Note: the PDK is modified. The flow below ran on IHP SG13G2 with a modified .lib file, in which the cells' delays, pin capacitances and power were randomly rescaled. The results are therefore not those of the original IHP SG13G2. The other PDK files (.lef, .gds, wire RC) are unchanged.

==> config.mk <==
export PLATFORM = ihp-sg13g2
export DESIGN_NAME = hazard_scoreboard
export DESIGN_NICKNAME = d
export VERILOG_FILES = /design/src/rtl/hazard_scoreboard.sv
export SDC_FILE = /design/constraint.sdc
export NUM_CORES = 1
export LEC_CHECK = 0
export BUFFER_PORTS_ARGS = -buffer_cell sg13g2_buf_2
export CORE_MARGIN = 20
export CORE_UTILIZATION = 40
export CTS_CLUSTER_DIAMETER = 80
export DETAILED_ROUTE_END_ITERATION = 10
export HOLD_SLACK_MARGIN = 0.15
export LIB_FILES = /design/modified/sg13g2_stdcell_typ_1p20V_25C.lib
export MAX_ROUTING_LAYER = Metal4
export PLACE_DENSITY = 0.59
export SLEW_MARGIN = 5
export SYNTH_ARGS = -nofsm -noshare
export SYNTH_HDL_FRONTEND = slang
export SYNTH_SLANG_ARGS = --single-unit
export TNS_END_PERCENT = 100
==> constraint.sdc <==
create_clock -name I_CLOCK -period 2.86 [get_ports I_CLOCK]
set_clock_uncertainty 0.15 [all_clocks]
set_input_delay 0.143 -clock I_CLOCK [delete_from_list [all_inputs] [get_ports I_CLOCK]]
set_output_delay 0.143 -clock I_CLOCK [all_outputs]
set_load 0.01 [all_outputs]
==> src/rtl/hazard_scoreboard.sv <==
// Decode-stage issue controller: per-register pending-write counters, RAW/full/CC hazard
// detection, and a branch-stall FSM with a watchdog that parks in ERROR on a lost resolve.
module hazard_scoreboard #(
    parameter int NUM_RF     = 16,
    parameter int IDX_W      = 4,
    parameter int CNT_W      = 2,
    parameter int BR_TIMEOUT = 64
) (
    input  logic              I_CLOCK,
    input  logic              I_RESET_N,
    input  logic              I_LOCK,
    input  logic              I_IssueValid,
    input  logic              I_Src1Used,
    input  logic              I_Src2Used,
    input  logic [IDX_W-1:0]  I_Src1Idx,
    input  logic [IDX_W-1:0]  I_Src2Idx,
    input  logic              I_DestUsed,
    input  logic [IDX_W-1:0]  I_DestIdx,
    input  logic              I_IsBranch,
    input  logic              I_NeedsCC,
    input  logic              I_WbValid,
    input  logic [IDX_W-1:0]  I_WbIdx,
    input  logic              I_BranchResolved,
    output logic              O_IssueReady,
    output logic              O_DepStall,
    output logic              O_BranchStall,
    output logic [NUM_RF-1:0] O_Busy,
    output logic              O_Error
);

    typedef enum logic [1:0] {
        ST_IDLE    = 2'd0,
        ST_BR_WAIT = 2'd1,
        ST_ERROR   = 2'd2
    } state_e;

    localparam logic [CNT_W-1:0] CNT_ZERO = {CNT_W{1'b0}};
    localparam logic [CNT_W-1:0] CNT_ONE  = CNT_W'(1);
    localparam logic [CNT_W-1:0] CNT_MAX  = {CNT_W{1'b1}};
    localparam logic [15:0]      WD_LAST  = 16'(BR_TIMEOUT - 1);

    state_e             state_q, state_d;
    logic [15:0]        wd_q, wd_d;
    logic [CNT_W-1:0]   cnt_q [NUM_RF];
    logic [CNT_W-1:0]   cnt_d [NUM_RF];
    logic [NUM_RF-1:0]  busy_q;
    logic               stall_q;
    logic               error_q;

    logic [NUM_RF-1:0]  wb_hit_s;
    logic [NUM_RF-1:0]  eff_busy_s;
    logic               hazard_s;
    logic               req_s;
    logic               issue_s;
    logic               underflow_s;

    // Same-cycle writeback bypass: a register whose only pending write retires now reads as free.
    always_comb begin
        wb_hit_s   = {NUM_RF{1'b0}};
        eff_busy_s = {NUM_RF{1'b0}};
        for (int r = 0; r < NUM_RF; r++) begin
            wb_hit_s[r]   = I_WbValid && (I_WbIdx == IDX_W'(r));
            eff_busy_s[r] = (cnt_q[r] != CNT_ZERO) && !(wb_hit_s[r] && (cnt_q[r] == CNT_ONE));
        end
    end

    // Hazard detection and issue decision.
    always_comb begin
        hazard_s = (I_Src1Used && eff_busy_s[I_Src1Idx])
                || (I_Src2Used && eff_busy_s[I_Src2Idx])
                || (I_DestUsed && (cnt_q[I_DestIdx] == CNT_MAX) && !wb_hit_s[I_DestIdx])
                || (I_NeedsCC && (|eff_busy_s));
        req_s    = I_RESET_N && I_LOCK && I_IssueValid && (state_q == ST_IDLE);
        issue_s  = req_s && !hazard_s;
    end

    assign O_IssueReady = issue_s;
    assign O_DepStall   = req_s && hazard_s;

    // Counter next state; a simultaneous issue and writeback on one register cancel out.
    always_comb begin
        underflow_s = I_WbValid && (cnt_q[I_WbIdx] == CNT_ZERO);
        for (int r = 0; r < NUM_RF; r++) begin
            cnt_d[r] = cnt_q[r];
            if (issue_s && I_DestUsed && (I_DestIdx == IDX_W'(r))) begin
                if (!wb_hit_s[r]) begin
                    cnt_d[r] = cnt_q[r] + CNT_ONE;
                end else begin
                    cnt_d[r] = cnt_q[r];
                end
            end else if (wb_hit_s[r] && (cnt_q[r] != CNT_ZERO)) begin
                cnt_d[r] = cnt_q[r] - CNT_ONE;
            end else begin
                cnt_d[r] = cnt_q[r];
            end
        end
    end

    // Branch FSM next state and watchdog; resolve takes priority over expiry.
    always_comb begin
        state_d = state_q;
        wd_d    = wd_q;
        case (state_q)
            ST_IDLE: begin
                if (issue_s && I_IsBranch) begin
                    state_d = ST_BR_WAIT;
                    wd_d    = 16'd0;
                end else begin
                    state_d = ST_IDLE;
                end
            end
            ST_BR_WAIT: begin
                if (I_BranchResolved) begin
                    state_d = ST_IDLE;
                end else if (wd_q == WD_LAST) begin
                    state_d = ST_ERROR;
                end else begin
                    wd_d = wd_q + 16'd1;
                end
            end
            ST_ERROR: begin
                state_d = ST_ERROR;
            end
            default: begin
                state_d = ST_ERROR;
            end
        endcase
    end

    // State, counters and registered outputs with synchronous active-low reset.
    always_ff @(posedge I_CLOCK) begin
        if (!I_RESET_N) begin
            state_q <= ST_IDLE;
            wd_q    <= 16'd0;
            for (int r = 0; r < NUM_RF; r++) begin
                cnt_q[r] <= CNT_ZERO;
            end
            busy_q  <= {NUM_RF{1'b0}};
            stall_q <= 1'b0;
            error_q <= 1'b0;
        end else begin
            state_q <= state_d;
            wd_q    <= wd_d;
            for (int r = 0; r < NUM_RF; r++) begin
                cnt_q[r]  <= cnt_d[r];
                busy_q[r] <= (cnt_d[r] != CNT_ZERO);
            end
            stall_q <= (state_d == ST_BR_WAIT);
            error_q <= error_q || underflow_s || (state_d == ST_ERROR);
        end
    end

    assign O_BranchStall = stall_q;
    assign O_Busy        = busy_q;
    assign O_Error       = error_q;

endmodule

==> ihp-sg13g2_excerpts/config.mk <==
# Excerpt of ihp-sg13g2/config.mk
# The design's config.mk overrides what is set with ?=.
export DONT_USE_CELLS += \
sg13g2_lgcp_1 \
sg13g2_sighold \
sg13g2_slgcp_1 \
sg13g2_dfrbp_2
export IO_PLACER_V ?= Metal2
export IO_PLACER_H ?= Metal3
export MIN_ROUTING_LAYER    ?= Metal2
export MAX_ROUTING_LAYER    ?= Metal5
==> ihp-sg13g2_excerpts/tech.lef <==
# Excerpt of ihp-sg13g2/lef/sg13g2_tech.lef
LAYER Metal1
  TYPE ROUTING ;
  DIRECTION HORIZONTAL ;
  PITCH 0.42 ;
  WIDTH 0.16 ;
END Metal1
LAYER Metal2
  TYPE ROUTING ;
  DIRECTION VERTICAL ;
  PITCH 0.48 ;
  WIDTH 0.20 ;
END Metal2
LAYER Metal3
  TYPE ROUTING ;
  DIRECTION HORIZONTAL ;
  PITCH 0.42 ;
  WIDTH 0.20 ;
END Metal3
LAYER Metal4
  TYPE ROUTING ;
  DIRECTION VERTICAL ;
  PITCH 0.48 ;
  WIDTH 0.20 ;
END Metal4
LAYER Metal5
  TYPE ROUTING ;
  DIRECTION HORIZONTAL ;
  PITCH 0.42 ;
  WIDTH 0.20 ;
END Metal5
# Excerpt of ihp-sg13g2/lef/sg13g2_stdcell.lef
SITE CoreSite
  CLASS CORE ;
  SIZE 0.48 BY 3.78 ;
END CoreSite
==> ihp-sg13g2_excerpts/setRC.tcl <==
# Excerpt of ihp-sg13g2/setRC.tcl
# kohm/um and pF/um, for estimates until the routed wires are extracted.
set_layer_rc -layer Metal2 -resistance 2.53519E-03 -capacitance 1.69121E-04
set_layer_rc -layer Metal3 -resistance 1.54329E-03 -capacitance 1.82832E-04
set_layer_rc -layer Metal4 -resistance 6.31424E-04 -capacitance 1.66454E-04
set_layer_rc -layer Metal5 -resistance 6.84051E-04 -capacitance 8.57431E-05
set_wire_rc -signal -resistance 2.07259E-03 -capacitance 1.73072E-04
set_wire_rc -clock -resistance 2.48603E-03 -capacitance 1.44812E-04
==> ihp-sg13g2_excerpts/modified/cells.lib <==
/* modified .lib (not the original values) */
/* An excerpt, not the whole library; the values are the modified ones that the flow read. It holds,
   for a selection of cell families, the type with the most total area after synthesis of run 1. It
   also covers part of the worst setup path after layout of run 1. Delay tables are given for some
   arcs of that path, cut to the rows and columns near its slews and loads. Of an arc's conditions,
   only those that set its delay on the path are kept. The other tables are samples, cut to their
   first index points. Other cells, attributes and tables are omitted. */
/* /design/modified/sg13g2_stdcell_typ_1p20V_25C.lib (modified) */
library (sg13g2_stdcell_typ_1p20V_25C) {
  delay_model : table_lookup;
  capacitive_load_unit (1,pf);
  leakage_power_unit : "1pW";
  time_unit : "1ns";
  voltage_unit : "1V";
  input_threshold_pct_fall : 50;
  input_threshold_pct_rise : 50;
  nom_voltage : 1.2;
  output_threshold_pct_fall : 50;
  output_threshold_pct_rise : 50;
  slew_lower_threshold_pct_fall : 20;
  slew_lower_threshold_pct_rise : 20;
  slew_upper_threshold_pct_fall : 80;
  slew_upper_threshold_pct_rise : 80;
  power_lut_template (POWER_7x7ds1) {
    variable_1 : input_transition_time;
    variable_2 : total_output_net_capacitance;
  }
  lu_table_template (TIMING_DELAY_7x7ds1) {
    variable_1 : input_net_transition;
    variable_2 : total_output_net_capacitance;
  }
  power_lut_template (passive_POWER_7x1ds1) {
    variable_1 : input_transition_time;
  }
  cell (sg13g2_a21oi_1) {
    area : 9.072;
    cell_leakage_power : 165.992;
    pin (Y) {
      direction : "output";
      function : "!((A1*A2)+B1)";
    }
    pin (A1) {
      direction : "input";
      capacitance : 0.00367698;
    }
    pin (A2) {
      direction : "input";
      capacitance : 0.00372038;
    }
    pin (B1) {
      direction : "input";
      capacitance : 0.00351151;
    }
  }
  cell (sg13g2_a221oi_1) {
    area : 14.5152;
    pin (Y) {
      direction : "output";
      function : "!((A1*A2)+(B1*B2)+C1)";
      timing () {
        related_pin : "B1";
        timing_sense : negative_unate;
        timing_type : combinational;
        when : "(A1 * !A2 * B2 * !C1)";
        cell_rise (TIMING_DELAY_7x7ds1) {
          index_1 ("0.0186, 0.0966, 0.174, 0.3294");
          index_2 ("0.001, 0.0234");
          values ( \
            "0.125975, 0.391026", \
            "0.161179, 0.430254", \
            "0.186894, 0.46453", \
            "0.224318, 0.53101" \
          );
        }
      }
    }
    pin (A1) {
      direction : "input";
      capacitance : 0.00361919;
    }
    pin (A2) {
      direction : "input";
      capacitance : 0.00366301;
    }
    pin (B1) {
      direction : "input";
      capacitance : 0.00356793;
    }
    pin (B2) {
      direction : "input";
      capacitance : 0.00368512;
    }
    pin (C1) {
      direction : "input";
      capacitance : 0.0034842;
    }
  }
  cell (sg13g2_and3_1) {
    area : 12.7008;
    cell_leakage_power : 291.857;
    pin (X) {
      direction : "output";
      function : "(A*B*C)";
    }
    pin (A) {
      direction : "input";
      capacitance : 0.00273858;
    }
    pin (B) {
      direction : "input";
      capacitance : 0.00271556;
    }
    pin (C) {
      direction : "input";
      capacitance : 0.00272428;
    }
  }
  cell (sg13g2_and3_2) {
    area : 12.7008;
    pin (X) {
      direction : "output";
      function : "(A*B*C)";
      timing () {
        related_pin : "B";
        timing_sense : positive_unate;
        timing_type : combinational;
        cell_rise (TIMING_DELAY_7x7ds1) {
          index_1 ("0.0966, 0.174, 0.3294");
          index_2 ("0.001, 0.0468");
          values ( \
            "0.15512, 0.24536", \
            "0.181274, 0.273001", \
            "0.222203, 0.317518" \
          );
        }
      }
    }
    pin (A) {
      direction : "input";
      capacitance : 0.00275882;
    }
    pin (B) {
      direction : "input";
      capacitance : 0.00272588;
    }
    pin (C) {
      direction : "input";
      capacitance : 0.00273007;
    }
  }
  cell (sg13g2_buf_1) {
    area : 7.2576;
    cell_leakage_power : 193.055;
    pin (X) {
      direction : "output";
      function : "A";
      timing () {
        related_pin : "A";
        timing_sense : positive_unate;
        timing_type : combinational;
        cell_rise (TIMING_DELAY_7x7ds1) {
          index_1 ("0.0966, 0.174");
          index_2 ("0.001, 0.0234, 0.039, 0.0648");
          values ( \
            "0.0763364, 0.13729, 0.177445, 0.243515", \
            "0.095485, 0.157117, 0.197196, 0.263377" \
          );
        }
      }
    }
    pin (A) {
      direction : "input";
      capacitance : 0.00262553;
    }
  }
  cell (sg13g2_dfrbpq_1) {
    area : 48.9888;
    cell_leakage_power : 602.409;
    pin (Q) {
      direction : "output";
      function : "IQ";
      timing () {
        related_pin : "CLK";
        timing_sense : non_unate;
        timing_type : rising_edge;
        cell_fall (TIMING_DELAY_7x7ds1) {
          index_1 ("0.0186, 0.0966");
          index_2 ("0.0234, 0.039");
          values ( \
            "0.280218, 0.3266", \
            "0.330783, 0.377348" \
          );
        }
      }
    }
    pin (CLK) {
      direction : "input";
      capacitance : 0.0026035;
      internal_power () {
        rise_power (passive_POWER_7x1ds1) {
          index_1 ("0.0186, 0.0966");
          values ( \
            "0.0106049, 0.0102341" \
          );
        }
      }
    }
    pin (D) {
      direction : "input";
      capacitance : 0.00133444;
    }
    pin (RESET_B) {
      direction : "input";
      capacitance : 0.00478146;
    }
    ff (IQ,IQN) {
      clear : "RESET_B'";
      clocked_on : "CLK";
      next_state : "D";
    }
  }
  cell (sg13g2_inv_1) {
    area : 5.4432;
    cell_leakage_power : 109.626;
    pin (Y) {
      direction : "output";
      function : "!(A)";
      timing () {
        related_pin : "A";
        timing_sense : negative_unate;
        timing_type : combinational;
        cell_rise (TIMING_DELAY_7x7ds1) {
          index_1 ("0.0186, 0.0966");
          index_2 ("0.001, 0.0234, 0.039");
          values ( \
            "0.0242663, 0.100178, 0.151202", \
            "0.0470034, 0.150307, 0.203364" \
          );
        }
      }
    }
    pin (A) {
      direction : "input";
      capacitance : 0.00358431;
    }
  }
  cell (sg13g2_mux2_1) {
    area : 18.144;
    cell_leakage_power : 391.679;
    pin (X) {
      direction : "output";
      function : "(!S*A0)+(S*A1)";
      timing () {
        related_pin : "A0";
        timing_sense : positive_unate;
        timing_type : combinational;
        cell_rise (TIMING_DELAY_7x7ds1) {
          index_1 ("0.0186, 0.0966, 0.174");
          index_2 ("0.001, 0.0234, 0.039");
          values ( \
            "0.0645429, 0.122237, 0.158501", \
            "0.0935559, 0.151521, 0.187865", \
            "0.113299, 0.171994, 0.208454" \
          );
        }
      }
    }
    pin (A0) {
      direction : "input";
      capacitance : 0.00358691;
    }
    pin (A1) {
      direction : "input";
      capacitance : 0.00372115;
    }
    pin (S) {
      direction : "input";
      capacitance : 0.0065149;
    }
  }
  cell (sg13g2_nand3_1) {
    area : 9.072;
    cell_leakage_power : 190.063;
    pin (Y) {
      direction : "output";
      function : "!(A*B*C)";
    }
    pin (A) {
      direction : "input";
      capacitance : 0.00279338;
    }
    pin (B) {
      direction : "input";
      capacitance : 0.00291921;
    }
    pin (C) {
      direction : "input";
      capacitance : 0.00288979;
    }
  }
  cell (sg13g2_nand4_1) {
    area : 10.8864;
    pin (Y) {
      direction : "output";
      function : "!(A*B*C*D)";
      timing () {
        related_pin : "B";
        timing_sense : negative_unate;
        timing_type : combinational;
        cell_fall (TIMING_DELAY_7x7ds1) {
          index_1 ("0.174, 0.3294");
          index_2 ("0.001, 0.0234");
          values ( \
            "0.134022, 0.36145", \
            "0.164915, 0.42552" \
          );
        }
      }
    }
    pin (A) {
      direction : "input";
      capacitance : 0.0027849;
    }
    pin (B) {
      direction : "input";
      capacitance : 0.00292003;
    }
    pin (C) {
      direction : "input";
      capacitance : 0.0029382;
    }
    pin (D) {
      direction : "input";
      capacitance : 0.00290936;
    }
  }
  cell (sg13g2_nor2_1) {
    area : 7.2576;
    cell_leakage_power : 122.727;
    pin (Y) {
      direction : "output";
      function : "!(A+B)";
      timing () {
        related_pin : "A";
        timing_sense : negative_unate;
        timing_type : combinational;
        cell_rise (TIMING_DELAY_7x7ds1) {
          index_1 ("0.0186, 0.0966");
          index_2 ("0.001, 0.0234, 0.039");
          values ( \
            "0.0293635, 0.121042, 0.183887", \
            "0.0459274, 0.142828, 0.205885" \
          );
        }
      }
      internal_power () {
        related_pin : "B";
        rise_power (POWER_7x7ds1) {
          index_1 ("0.0186, 0.0966, 0.174");
          index_2 ("0.001, 0.0234");
          values ( \
            "0.00169615, 0.0020134", \
            "0.00163281, 0.00182107", \
            "0.00174982, 0.00180427" \
          );
        }
      }
    }
    pin (A) {
      direction : "input";
      capacitance : 0.0040441;
    }
    pin (B) {
      direction : "input";
      capacitance : 0.00388235;
    }
  }
  cell (sg13g2_o21ai_1) {
    area : 9.072;
    cell_leakage_power : 309.002;
    pin (Y) {
      direction : "output";
      function : "!((A1+A2)*B1)";
      timing () {
        related_pin : "A1";
        timing_sense : negative_unate;
        timing_type : combinational;
        cell_rise (TIMING_DELAY_7x7ds1) {
          index_1 ("0.0186, 0.0966, 0.174");
          index_2 ("0.001, 0.0234, 0.039");
          values ( \
            "0.0481259, 0.161011, 0.238308", \
            "0.0686508, 0.184343, 0.261844", \
            "0.0819965, 0.204311, 0.282095" \
          );
        }
      }
      internal_power () {
        related_pin : "B1";
        rise_power (POWER_7x7ds1) {
          index_1 ("0.0186, 0.0966, 0.174");
          index_2 ("0.001, 0.0234");
          values ( \
            "0.00117378, 0.00152972", \
            "0.00106748, 0.00136613", \
            "0.00117025, 0.00126587" \
          );
        }
      }
    }
    pin (A1) {
      direction : "input";
      capacitance : 0.00360756;
    }
    pin (A2) {
      direction : "input";
      capacitance : 0.00357444;
    }
    pin (B1) {
      direction : "input";
      capacitance : 0.0034343;
    }
  }
  cell (sg13g2_or2_1) {
    area : 9.072;
    cell_leakage_power : 275.748;
    pin (X) {
      direction : "output";
      function : "(A+B)";
    }
    pin (A) {
      direction : "input";
      capacitance : 0.00308594;
    }
    pin (B) {
      direction : "input";
      capacitance : 0.0028714;
    }
  }
  cell (sg13g2_or4_1) {
    area : 14.5152;
    pin (X) {
      direction : "output";
      function : "(A+B+C+D)";
      timing () {
        related_pin : "B";
        timing_sense : positive_unate;
        timing_type : combinational;
        cell_fall (TIMING_DELAY_7x7ds1) {
          index_1 ("0.0966, 0.174");
          index_2 ("0.001, 0.0234");
          values ( \
            "0.23695, 0.336233", \
            "0.259529, 0.359507" \
          );
        }
      }
    }
    pin (A) {
      direction : "input";
      capacitance : 0.00323481;
    }
    pin (B) {
      direction : "input";
      capacitance : 0.00312144;
    }
    pin (C) {
      direction : "input";
      capacitance : 0.00308049;
    }
    pin (D) {
      direction : "input";
      capacitance : 0.00297786;
    }
  }
  cell (sg13g2_tiehi) {
    area : 7.2576;
    cell_leakage_power : 91.7444;
    pin (L_HI) {
      direction : "output";
      function : "1";
    }
  }
  cell (sg13g2_xnor2_1) {
    area : 14.5152;
    cell_leakage_power : 235.668;
    pin (Y) {
      direction : "output";
      function : "!(A^B)";
      timing () {
        related_pin : "A";
        timing_sense : non_unate;
        timing_type : combinational;
        cell_rise (TIMING_DELAY_7x7ds1) {
          index_1 ("0.0186, 0.0966, 0.174");
          index_2 ("0.001, 0.0234, 0.039");
          values ( \
            "0.0391652, 0.134219, 0.19897", \
            "0.0589952, 0.15738, 0.222393", \
            "0.071314, 0.177384, 0.242959" \
          );
        }
      }
    }
    pin (A) {
      direction : "input";
      capacitance : 0.00618397;
    }
    pin (B) {
      direction : "input";
      capacitance : 0.00559714;
    }
  }
}
# results with the modified .lib
* After elaboration in Yosys (flattened, before gate mapping)
Memory sizes are Yosys's and may differ from the RTL's. Index checks and enable logic that the tools add are counted.
Operators by class: add/sub/neg operators 33, magnitude comparators 3, equal/unequal tests 54, muxes and demuxes 80, bitwise gates (word level) 16, reduce and logical (&&, ||, !) cells 155
Operators by type and width (count):
- two-way mux 2 bit | 66
- logical AND 1 bit | 93
- nonzero test 2 bit | 33
- equality test 4 bit, second input constant | 16
- two-way mux 16 bit | 3
- equality test 2 x 1 -> 1 bit, second input constant | 18
- adder 2 x 1 -> 2 bit, second input constant | 16
- equality test 4 x 3 -> 1 bit, second input constant | 8
- case mux 16 bit (2 select lines) | 1
- subtractor 2 x 1 -> 2 bit, second input constant | 16
- zero test 1 bit | 18
- adder 16 x 1 -> 16 bit, second input constant | 1
- equality test 16 x 6 -> 1 bit, second input constant | 1
- equality test 4 x 2 -> 1 bit, second input constant | 4
- OR 1 bit | 16
- OR reduction 16 bit | 1
- less-than comparator 4 x 5 -> 1 bit, second input constant | 3
- binary-select mux 1 bit (select 4 bit) | 3
- equality test 4 x 1 -> 1 bit, second input constant | 2
- zero test 4 bit | 2
- two-way mux 1 bit | 6
- logical OR 1 bit | 5
- equality test 2 bit, second input constant | 2
- zero test 2 bit | 2
- other kinds (4) | 5
Storage, ports and cells: flip-flop bits (word level) 36, memory bits (writable) 32, memories kept 1
Memories:
- cnt_q | words 16, bits a word 2, rd ports 18, clocked after memory_dff 0, wr ports 16, RTL line 44 | logic [CNT_W-1:0] cnt_q [NUM_RF];

* Depth between registers and ports, before layout
Gate-level depths: netlist of run 1.
depth after elaboration 18, mapped depth 15

* Least setup slack after synthesis of run 1
No wires, ideal clock.
path kind input to register, from input port I_WbIdx[3], to register busy_q[8] (netlist: O_Busy[8]), setup time 0.199 ns, arrival 1.944 ns, data required time 2.511 ns, slack 0.568 ns, stages 14, path buffers 5, cell sequence buf_4 or2_1 buf_4 or4_1 a221oi_1 nand4_1 o21ai_1 and4_1 buf_2 and3_1 buf_2 buf_8 nand3_1 a221oi_1
On the way: cells in the longest elaborated chain, start to end 17, elaborated cells on any way between the ends 104
Ends and longest elaborated chain:
- from (decl) | RTL line 22 | input logic [IDX_W-1:0] I_WbIdx,
- equality test 4 x 1 -> 1 bit (tied with other cells) | RTL line 62 | wb_hit_s[r] = I_WbValid && (I_WbIdx == IDX_W'(r));
- logical AND 1 bit | RTL line 62
- logical AND 1 bit | RTL line 63 | eff_busy_s[r] = (cnt_q[r] != CNT_ZERO) && !(wb_hit_s[r] && (cnt_q[r] == CNT_ONE));
- zero test 1 bit | RTL line 63
- logical AND 1 bit | RTL line 63
- binary-select mux 1 bit (select 4 bit) (on tied branches) | RTL line 69, 70
- two-way mux 1 bit (on tied branches) | RTL line 69, 70
- logical AND 1 bit (on tied branches) | RTL line 69, 70
- logical OR 1 bit | RTL line 70 | || (I_Src2Used && eff_busy_s[I_Src2Idx])
- logical OR 1 bit | RTL line 71 | || (I_DestUsed && (cnt_q[I_DestIdx] == CNT_MAX) && !wb_hit_s[I_DestIdx])
- logical OR 1 bit | RTL line 72 | || (I_NeedsCC && (|eff_busy_s));
- zero test 1 bit | RTL line 74 | issue_s = req_s && !hazard_s;
- logical AND 1 bit | RTL line 74
- logical AND 1 bit (2 in series) | RTL line 85 | if (issue_s && I_DestUsed && (I_DestIdx == IDX_W'(r))) begin
- two-way mux 2 bit * | RTL line 85
- nonzero test 2 bit * | RTL line 146 | busy_q[r] <= (cnt_d[r] != CNT_ZERO);
- to (signal assigned) | RTL line 138 | busy_q <= {NUM_RF{1'b0}};
- to (signal, indexed assignment) | RTL line 146
- to (decl) | RTL line 46 | logic [NUM_RF-1:0] busy_q;
Mark *: on every way between the ends. The rest lies on a longest branch, timed or not. The select of a mux whose other input is x is not followed. A chain may end at the register's enable or synchronous reset.

* Use of the excerpt's cells after synthesis of run 1
Cells by type:
- dfrbpq_1 | count 67, total area 3282.2 µm²
- o21ai_1 | count 57, total area 517.1 µm²
- nor2_1 | count 68, total area 493.5 µm²
- a21oi_1 | count 51, total area 462.7 µm²
- mux2_1 | count 25, total area 453.6 µm²
- nand3_1 | count 46, total area 417.3 µm²
- a221oi_1 | count 18, total area 261.3 µm²
- buf_1 | count 36, total area 261.3 µm²
- nand4_1 | count 23, total area 250.4 µm²
- inv_1 | count 42, total area 228.6 µm²
- and3_1 | count 17, total area 215.9 µm²
- or2_1 | count 18, total area 163.3 µm²
- or4_1 | count 3, total area 43.5 µm²
- xnor2_1 | count 3, total area 43.5 µm²
- tiehi | count 1, total area 7.3 µm²
- other types (16) | count 198, total area 2068.2 µm²
- total | count 673, total area 9169.8 µm²

* Cell delays on the worst setup path of the routed design of run 1
With extracted wires. A load is pins plus wire; the timer also models wire resistance, so a delay can differ from the table's value at that load.
Start of the path: path kind register to output, launch clock arrival 0.2801 ns
Arcs:
- dfrbpq_1 | arc CLK -> Q, edge in and out rise -> fall, wire delay to the input 0.0000 ns, input transition 0.0258 ns, load capacitance 0.0262 pF, cell delay 0.2930 ns
- or4_1 | arc B -> X, edge in and out fall -> fall, wire delay to the input 0.0005 ns, input transition 0.1154 ns, load capacitance 0.0215 pF, cell delay 0.3330 ns
- a221oi_1 | arc B1 -> Y, edge in and out fall -> rise, wire delay to the input 0.0003 ns, input transition 0.1209 ns, load capacitance 0.0065 pF, cell delay 0.2364 ns
- nand4_1 | arc B -> Y, edge in and out rise -> fall, wire delay to the input 0.0001 ns, input transition 0.2117 ns, load capacitance 0.0064 pF, cell delay 0.1985 ns
- o21ai_1 | arc A1 -> Y, edge in and out fall -> rise, wire delay to the input 0.0001 ns, input transition 0.1443 ns, load capacitance 0.0076 pF, cell delay 0.1120 ns
- and4_1 | arc D -> X, edge in and out rise -> rise, wire delay to the input 0.0000 ns, input transition 0.0846 ns, load capacitance 0.0247 pF, cell delay 0.2525 ns
- and3_2 | arc B -> X, edge in and out rise -> rise, wire delay to the input 0.0003 ns, input transition 0.1194 ns, load capacitance 0.0452 pF, cell delay 0.2490 ns
- buf_2 | arc A -> X, edge in and out rise -> rise, wire delay to the input 0.0008 ns, input transition 0.1265 ns, load capacitance 0.0526 pF, cell delay 0.1676 ns
- buf_1 | arc A -> X, edge in and out rise -> rise, wire delay to the input 0.0014 ns, input transition 0.1052 ns, load capacitance 0.0271 pF, cell delay 0.1487 ns
- buf_2 | arc A -> X, edge in and out rise -> rise, wire delay to the input 0.0004 ns, input transition 0.1073 ns, load capacitance 0.0130 pF, cell delay 0.1062 ns
End of the path: arrival 2.3811 ns, data required time 2.5670 ns, slack 0.1859 ns

# results with the modified .lib
==> results.sh, run 1 <==
export IMPL_status="finished with violations"
export IMPL_violations="max-fanout violations"
export IMPL_hold_worst_slack_ns=0.182
export IMPL_stdcell_count=831
export IMPL_synthCells=673
export IMPL_avgSynthCellArea_um2=13.6
export IMPL_max_stage_delay_ns=0.33
export IMPL_maxCapViolCount=0
export IMPL_tightest_slew_ns=0.436
export IMPL_final_cell_mix="nor2_1 (68), buf_1 (68), dfrbpq_1 (67), tiehi (67), o21ai_1 (57)"
export IMPL_drv_fanout=1
export IMPL_dp_cells=788
export IMPL_cp_top_family="simple AND/OR/NAND/NOR gates"
export IMPL_clkLatencyLatePin_ns=0.31
export IMPL_p_comb_frac=0.070
export IMPL_ios=47
export IMPL_intPower_mw=2.16
export IMPL_die_x_um=191
export IMPL_cts_tree="done"
export IMPL_cts_buffer_depth=2
export IMPL_ys_seq_elements=67
export IMPL_place_area_um2=10000
export IMPL_worst_setup_path_end_kind="output port"
export IMPL_power_density_nw_per_um2=239
export IMPL_taps=0
export IMPL_syn_area_um2=9170
export IMPL_antennaDiodeCount=0
export IMPL_crit_buf_inv=3
export IMPL_p_seq_frac=0.463
export IMPL_fin_ws_ns=0.186
export IMPL_crit_chain="or4_1 -> a221oi_1 -> nand4_1 -> o21ai_1 -> and4_1 -> and3_2 -> buf_2 -> buf_1 -> buf_2"
export IMPL_drv_slew=0
export IMPL_coreArea_um2=22300
export IMPL_grt_remaining_overflow=0
export IMPL_die_h_um=191
export IMPL_slew_headroom=0.826
export IMPL_drt_total_wl_mm=22.0
export IMPL_final_hold_viol_count=0
export IMPL_ant_nets=0
export IMPL_fmax_ghz=0.374
export IMPL_grt_pass1_vias=5286
export IMPL_cp_data_required_time_ns=2.57
export IMPL_p_leak_nw=1210
export IMPL_finalWeightedCongestion=0.635
export IMPL_n_fill_cell=1332
export IMPL_vias=5261
export IMPL_die_area_um2=36600
export IMPL_start_util=0.411
export IMPL_cts_buffers=17
export IMPL_p_sw_mw=0.484
export IMPL_grt_pass1_wl_mm=34.2
export IMPL_ys_types=31
export IMPL_syn_to_final_growth_pct=20.4
export IMPL_antenna_found_initial=0
export IMPL_hpwl_mm=17.7
export IMPL_grt_max_degree=17
export IMPL_cp_slowest_cell="or4_1"
export IMPL_clock_sinks=67
export IMPL_nNetsFinal=847
export IMPL_synth_ff_type="dfrbpq_1"
export IMPL_drt_iter0_drc=339
export IMPL_yosys_warnings=1
export IMPL_track_usage=0.114
export IMPL_vias_per_cell=6.33
export IMPL_drc_errors=0
export IMPL_crit_path_frequent_cell="buf_2"
export IMPL_avgRoutedWirePerCell_um=26.5
export IMPL_layout_min_cycle_time_ns=2.67
export IMPL_ir_worst_vdd_uv=5230
export IMPL_setup_viol=0
export IMPL_power_share_clock=0.467
export IMPL_crit_type="flip-flop to output port"
export IMPL_swShare=0.183
export IMPL_htreeDepth=4
export IMPL_crit_fanout=8
export IMPL_clkSlewWorstSetupHoldPaths_ns=0.03
export IMPL_drtPass1Iterations=4
export IMPL_layout_cell_area_non_filler_um2=11000
export IMPL_min_path_type="input port to flip-flop"
export IMPL_fin_crit_sh=0.935
export IMPL_startpoint_type="flip-flop"
export IMPL_placement_io_buffers=46
export IMPL_place_ws_ns=-0.0357
export IMPL_drive_above_1_share=0.0830
export IMPL_fp_row_count=39
export IMPL_clockRootBuffer="buf_8"
export IMPL_cp_arrival_ns=2.38
export IMPL_tns_ns=0
export IMPL_seq_area_frac_synth=0.358
## worst register-to-register path, stage delays in order (launching register included)
cell,delay (ns)
dfrbpq_1,0.29
or4_1,0.33
a221oi_1,0.24
nand4_1,0.20
o21ai_1,0.11
and4_1,0.25
and3_2,0.25
buf_2,0.17
nand3_1,0.18
a221oi_1,0.26
## sequential cells by signal, indices dropped and copies added, names as in the netlist
name	flops
O_Busy	16
O_Error	1
cnt_q	32
state_q	2
wd_q	16
## routing by layer
layer / GRT usage / vias to the layer above / wire (um) / share of wire
Metal1: - / 2682 / - / -
Metal4: 0.00553 / 0 / 1150 / 0.052
Metal2: 0.192 / 2381 / 10500 / 0.48
Metal5: - / - / 0 / 0
Metal3: 0.138 / 198 / 10400 / 0.47
## synth_stat cells, types with 12 or more instances
| cell type | number | area (um2) |
|---|---|---|
| buf_1 | 36 | 261 |
| nor2b_1 | 12 | 109 |
| nor3_1 | 37 | 336 |
| nor2_1 | 68 | 494 |
| nand3b_1 | 17 | 216 |
| inv_1 | 42 | 229 |
| or2_1 | 18 | 163 |
| and2_1 | 20 | 181 |
| nand2b_1 | 22 | 200 |
| dfrbpq_1 | 67 | 3280 |
| and3_1 | 17 | 216 |
| nand4_1 | 23 | 250 |
| nand3_1 | 46 | 417 |
| o21ai_1 | 57 | 517 |
| nand2_1 | 38 | 276 |
| a221oi_1 | 18 | 261 |
| a21oi_1 | 51 | 463 |
| mux2_1 | 25 | 454 |
## cell families after synthesis
| kind of cell | count (synthesis) | synth area share |
|---|---|---|
| XOR/XNOR | 3 | 0.00475 |
| AND/OR/NAND/NOR | 344 | 0.348 |
| multiplexers | 29 | 0.0661 |
| other | 1 | 0.000791 |
| flip-flops | 67 | 0.358 |
| AO/OA/AOI/OAI | 135 | 0.147 |
| buffers and inverters | 94 | 0.0752 |
## power groups by stage
stage                     clock, mW  combinational [mW]  sequential [mW]
after global placement            0               0.171             1.23
after CTS                      1.26               0.182             1.22
after global routing           1.31               0.203             1.22
after detailed placement          0               0.173             1.23
after floorplan                   0               0.123             1.23
final                          1.23               0.185             1.22
## area by class of cell
cell class | count | area, um2 | share of cell area
clock buffers | 30 | 844 | 0.0764
inverters | 43 | 238 | 0.0215
multi-input cells | 511 | 5190 | 0.470
flip-flops and latches | 67 | 3280 | 0.297
tie cells | 67 | 486 | 0.0440
repair buffers | 113 | 998 | 0.0904
## repair_timing
item	4_1_cts	5_1_grt
resized for setup	0	3
setup buffers	0	3
hold buffers	10	0
endpoints found under the setup margin	0	9
endpoints found under the hold margin	28	0
## per-stage QoR
stage | utilization | total power [mW]
after floorplan | - | 1.36
after global placement | 0.449 | 1.40
after detailed placement | 0.449 | 1.41
after CTS | 0.494 | 2.67
after global routing | 0.495 | 2.74
final | 0.495 | 2.64
## path summary, 6_finish.rpt
check             slack, ns            to  cells past startpoint   startpoint
setup / recovery       0.19  O_IssueReady                      9  cnt_q[0][1]
hold / removal         0.18     O_Busy[7]                      5   I_WbIdx[2]
setup reg to reg       0.24     O_Busy[8]                      9  cnt_q[0][1]
hold reg to reg        0.27       wd_q[2]                      2      wd_q[2]
(Power assumes the default switching activity.)
==> run 2: changes to the inputs <==
--- a/config.mk
+++ b/config.mk
@@ -8,6 +8,7 @@
 export BUFFER_PORTS_ARGS = -buffer_cell sg13g2_buf_2
 export CORE_MARGIN = 20
 export CORE_UTILIZATION = 40
+export CTS_BUF_LIST = sg13g2_buf_8
 export CTS_CLUSTER_DIAMETER = 80
 export DETAILED_ROUTE_END_ITERATION = 10
 export HOLD_SLACK_MARGIN = 0.15
# results with the modified .lib
==> run 2 against run 1 <==
Net effect: the flow still finishes with violations (max-fanout violations); combinational power down 2%; largest cell class unchanged; global-route usage decreased by 0.10 points; setup slack improved by 0.025 ns; largest power group is now registers; first-iteration DRC count fell by 12%; design area is 4.2% lower.
==> results.sh, run 2 (same netlist as run 1, synthesis figures left out) <==
export IMPL_status="finished with violations"
export IMPL_violations="max-fanout violations"
export IMPL_clkSlewWorstSetupHoldPaths_ns=0.03
export IMPL_drc_errors=0
export IMPL_fin_crit_sh=0.926
export IMPL_grt_pass1_wl_mm=34.0
export IMPL_timing_rr_end="O_Busy[8]"
export IMPL_metal4_usage=0.00541
export IMPL_vias_per_cell=6.38
export IMPL_crit_path_end="O_Busy[8]"
export IMPL_crit_fanout=8
export IMPL_antenna_found_initial=0
export IMPL_cts_tree="done"
export IMPL_vias=5257
export IMPL_start_util=0.411
export IMPL_rsz0062_at_grt="no"
export IMPL_clockRootBuffer="buf_8"
export IMPL_grt_max_degree=17
export IMPL_nNetsFinal=840
export IMPL_avgRoutedWirePerCell_um=26.6
export IMPL_metal2_usage=0.187
export IMPL_crit_start="cnt_q[8][1]"
export IMPL_final_cell_mix="nor2_1 (68), dfrbpq_1 (67), tiehi (67)"
export IMPL_metal3_usage=0.139
export IMPL_fin_ws_ns=0.211
export IMPL_track_usage=0.113
export IMPL_finalWeightedCongestion=0.635
export IMPL_fp_row_count=39
export IMPL_taps=0
export IMPL_final_util=0.475
export IMPL_cts_buffers=17
export IMPL_htreeDepth=4
export IMPL_dp_cells=788
export IMPL_clkLatencyLatePin_ns=0.23
export IMPL_power_density_nw_per_um2=201
export IMPL_drt_total_wl_mm=21.9
export IMPL_tightest_slew_ns=0.482
export IMPL_busiest_layer="Metal2"
export IMPL_placement_io_buffers=46
export IMPL_r2r_cells=10
export IMPL_final_hold_viol_count=0
export IMPL_final_common_cell="nor2_1"
export IMPL_slew_headroom=0.808
export IMPL_die_x_um=191
export IMPL_clock_sinks=67
export IMPL_drv_fanout=1
export IMPL_largest_reg_flops=32
export IMPL_die_area_um2=36600
export IMPL_hpwl_mm=17.7
export IMPL_cts_buffer_depth=2
export IMPL_fmax_ghz=0.377
export IMPL_die_h_um=191
export IMPL_syn_to_final_growth_pct=15.4
export IMPL_top_register="cnt_q"
export IMPL_ant_nets=0
export IMPL_cp_arrival_ns=2.51
export IMPL_place_ws_ns=-0.0357
export IMPL_drv_slew=0
export IMPL_ir_worst_vdd_uv=3210
export IMPL_cp_data_required_time_ns=2.72
export IMPL_layout_min_cycle_time_ns=2.65
export IMPL_cts_setup_buffers=0
export IMPL_crit_type="flip-flop to flip-flop"
export IMPL_layout_cell_area_non_filler_um2=10600
export IMPL_rrSetupSlack_ns=0.21
export IMPL_grt_remaining_overflow=0
export IMPL_setup_viol=0
export IMPL_ios=47
export IMPL_drt_iter0_drc=297
export IMPL_coreArea_um2=22300
export IMPL_stdcell_count=824
export IMPL_startpoint_type="flip-flop"
export IMPL_place_area_um2=10000
export IMPL_antennaDiodeCount=0
export IMPL_min_path_type="input port to flip-flop"
export IMPL_p_leak_nw=1230
export IMPL_maxCapViolCount=0
export IMPL_drtPass1Iterations=5
export IMPL_drive_above_1_share=0.0813
export IMPL_worst_setup_path_end_kind="flip-flop"
export IMPL_total_power_mw=2.13
export IMPL_grt_pass1_vias=5271
export IMPL_timing_rr_start="cnt_q[8][1]"
-- run 2: stage by stage --
stage | hold WS (ns) | setup TNS [ns]
final | 0.184 | 0
after global routing | 0.185 | 0
after CTS | 0.167 | 0
after detailed placement | 0.257 | -0.0357
after global placement | 0.248 | 0
after floorplan | 0.204 | 0
-- run 2: worst min-delay path by stage --
stage	start	end	cells after the start
4_1_cts	I_DestUsed	cnt_q[8][1]	5
6_report	I_DestUsed	cnt_q[8][1]	5
2_1_floorplan	I_BranchResolved	state_q[1]	3
5_1_grt	I_DestUsed	cnt_q[8][1]	5
3_3_place_gp	wd_q[2]	wd_q[2]	2
3_5_place_dp	wd_q[2]	wd_q[2]	2
-- run 2: worst max-delay path: stages (launching register included) --
cell      delay (ns)
dfrbpq_1        0.30
inv_1           0.14
nand2_1         0.17
a221oi_1        0.27
nand4_1         0.19
o21ai_1         0.10
and4_1          0.25
and3_2          0.25
buf_2           0.17
nand3_1         0.18
a221oi_1        0.26
-- run 2: timing repair --
item                                    CTS  global route
resized for setup                         0             1
endpoints found under the setup margin    0             3
endpoints found under the hold margin    11             0
hold buffers                              6             0
-- run 2: cell type report --
| type | count | area (um2) |
|---|---|---|
| clock buffers | 17 | 401 |
| clock inverters | 13 | 70.8 |
| fillers | 1373 | 11700 |
| inverters | 43 | 236 |
| multi-input cells | 511 | 5190 |
| flip-flops and latches | 67 | 3280 |
| tie cells | 67 | 486 |
| repair buffers | 106 | 911 |
-- run 2: per-layer routing --
layer / vias to the layer above / routed length (um)
Metal5: - / 0
Metal4: 0 / 1440
Metal3: 222 / 10400
Metal2: 2376 / 10100
Metal1: 2659 / -
-- run 2: where the power goes --
part,total (mW),internal [mW],switching (mW)
registers,1.22,1.22,0.00150
logic,0.181,0.0589,0.122
clock network,0.723,0.434,0.288
total,2.13,1.72,0.411
==> run 3: changes to the inputs <==
--- a/config.mk
+++ b/config.mk
@@ -5,7 +5,7 @@
 export SDC_FILE = /design/constraint.sdc
 export NUM_CORES = 1
 export LEC_CHECK = 0
-export BUFFER_PORTS_ARGS = -buffer_cell sg13g2_buf_2
+export BUFFER_PORTS_ARGS = -buffer_cell sg13g2_buf_4
 export CORE_MARGIN = 20
 export CORE_UTILIZATION = 40
 export CTS_BUF_LIST = sg13g2_buf_8
# results with the modified .lib
==> run 3 against run 2 <==
Net effect: the flow still finishes with violations (max-fanout violations); final cell count unchanged; sequential power about the same; count of clock-buffer cells in the layout unchanged; flip-flop and latch count unchanged; via count up 0.80%; utilization up 1.2 points; register-to-register slack worse by 0.08 ns; die area unchanged; combinational power up 6%; wire length up 2.4%; power up 0.81%; non-clock buffer count unchanged; largest power group unchanged; highest routed layer unchanged.
==> results.sh, run 3 (same netlist as run 1, synthesis figures left out) <==
export IMPL_drt_iter0_drc=413
export IMPL_p_leak_nw=1210
export IMPL_timing_rr_start="cnt_q[8][1]"
export IMPL_power_density_nw_per_um2=198
export IMPL_final_util=0.487
export IMPL_antennaDiodeCount=0
export IMPL_maxUsedRoutingLayer="Metal4"
export IMPL_die_x_um=191
export IMPL_clkSlewWorstSetupHoldPaths_ns=0.03
export IMPL_min_path_type="input port to flip-flop"
export IMPL_clockRootBuffer="buf_8"
export IMPL_rrSetupSlack_ns=0.14
export IMPL_track_usage=0.116
export IMPL_hpwl_mm=17.9
export IMPL_final_common_cell="nor2_1"
export IMPL_drive_above_1_share=0.0874
export IMPL_r2r_cells=10
export IMPL_crit_path_end="cnt_q[8][1]"
export IMPL_drv_fanout=1
export IMPL_clock_sinks=67
export IMPL_crit_fanout=6
export IMPL_cts_buffers=17
export IMPL_rsz0062_at_grt="no"
export IMPL_ir_worst_vdd_uv=4150
export IMPL_cp_data_required_time_ns=2.78
export IMPL_ant_nets=0
export IMPL_wl_metal2_mm=11.0
export IMPL_max_stage_delay_ns=0.34
export IMPL_die_h_um=191
export IMPL_drv_slew=0
export IMPL_violations="max-fanout violations"
export IMPL_nNetsFinal=840
export IMPL_worst_setup_path_end_kind="flip-flop"
export IMPL_cp_slowest_cell="or4_1"
export IMPL_slew_headroom=0.842
export IMPL_avgRoutedWirePerCell_um=27.2
export IMPL_grt_remaining_overflow=0
export IMPL_die_area_um2=36600
export IMPL_vias_per_cell=6.43
export IMPL_fp_row_count=39
export IMPL_clkLatencyLatePin_ns=0.23
export IMPL_final_cell_mix="nor2_1 (68), dfrbpq_1 (67), tiehi (67)"
export IMPL_cts_buffer_depth=2
export IMPL_timing_rr_end="cnt_q[8][1]"
export IMPL_status="finished with violations"
export IMPL_tightest_slew_ns=0.395
export IMPL_vias=5299
export IMPL_placement_io_buffers=46
export IMPL_crit_chain="or4_1 -> a221oi_1 -> nand4_1 -> o21ai_1 -> and4_1 -> and3_2 -> buf_1 -> nand4_1 -> o21ai_1 -> dlygate4sd3_1"
export IMPL_crit_type="flip-flop to flip-flop"
export IMPL_taps=0
export IMPL_syn_to_final_growth_pct=18.3
export IMPL_antenna_found_initial=0
export IMPL_setup_viol=0
export IMPL_cts_tree="done"
export IMPL_final_hold_viol_count=0
export IMPL_start_util=0.411
export IMPL_fmax_ghz=0.367
export IMPL_route_metal3_wl_mm=10.2
export IMPL_grt_max_degree=17
export IMPL_worstHoldPathCells=5
export IMPL_top_register="cnt_q"
export IMPL_drc_errors=0
export IMPL_largest_reg_flops=32
export IMPL_ios=47
export IMPL_tns_ns=0
export IMPL_drtPass1Iterations=5
export IMPL_n_fill_cell=1384
export IMPL_crit_start="cnt_q[8][1]"
export IMPL_grt_pass1_wl_mm=34.4
export IMPL_htreeDepth=4
export IMPL_startpoint_type="flip-flop"
export IMPL_cp_arrival_ns=2.64
export IMPL_layout_min_cycle_time_ns=2.72
export IMPL_drt_total_wl_mm=22.4
export IMPL_detailroute_wirelength_metal4_mm=1.26
export IMPL_maxCapViolCount=0
export IMPL_finalWeightedCongestion=0.656
export IMPL_grt_pass1_vias=5113
export IMPL_fin_crit_sh=0.953
export IMPL_coreArea_um2=22300
run 3: cell types whose count changed in the layout (fill, tap and decap cells not counted), sizes merged:
cell | before | now
buf | 117 | 116
dlygate4sd3 | 6 | 7
run 3: through the flow:
| stage | setup WS [ns] | hold slack [ns] | power [mW] | instances | instance area, um2 |
|---|---|---|---|---|---|
| CTS | 0.107 | 0.174 | 2.16 | 822 | 10800 |
| global placement | 0.0477 | 0.209 | 1.41 | 785 | 10200 |
| global route | 0.0330 | 0.179 | 2.23 | 824 | 10800 |
| detailed placement | 0.0207 | 0.214 | 1.41 | 785 | 10200 |
| floorplan | 0.568 | 0.204 | 1.36 | 739 | 9650 |
| finish | 0.136 | 0.187 | 2.14 | 824 | 10800 |
run 3: what timing repair did:
action | CTS | global route
setup endpoints to repair | 0 | 8
gates resized for setup | 0 | 3
setup buffers | 0 | 2
hold endpoints to repair | 14 | 0
hold buffers | 7 | 0
run 3: final cells by class:
class | count | area [um2] | share of cell area
Clock buffer | 17 | 401 | 0.0370
Tie cell | 67 | 486 | 0.0448
Inverter | 43 | 238 | 0.0219
Multi-Input combinational cell | 511 | 5190 | 0.479
Timing Repair Buffer | 106 | 1180 | 0.108
Sequential cell | 67 | 3280 | 0.303
Clock inverter | 13 | 70.8 | 0.00652
run 3: critical path: cells and delay by family (launching register included):
family	cells	cell delay, ns
and+or+nand+nor	5	1.19
buffers and inverters	2	0.51
DFF	1	0.32
AOI/OAI and AO/OA	3	0.38
run 3: how the worst min path moves through the flow:
stage                           from            to  slack (ns)
CTS                       I_DestUsed   cnt_q[6][1]        0.17
global route              I_DestUsed  cnt_q[11][1]        0.18
detailed placement         I_RESET_N   cnt_q[8][1]        0.21
global placement           I_RESET_N   cnt_q[8][1]        0.21
floorplan           I_BranchResolved    state_q[1]        0.20
finish                    I_DestUsed   cnt_q[6][1]        0.19
run 3: routing by layer:
| metal | vias up | track usage |
|---|---|---|
| Metal1 | 2653 | - |
| Metal2 | 2443 | 0.203 |
| Metal3 | 203 | 0.135 |
| Metal4 | 0 | 0.00320 |
| Metal5 | - | - |
run 3: power breakdown:
part	switching, mW	internal (mW)
registers	0.00161	1.22
logic	0.123	0.0684
clock network	0.294	0.434
total	0.419	1.72
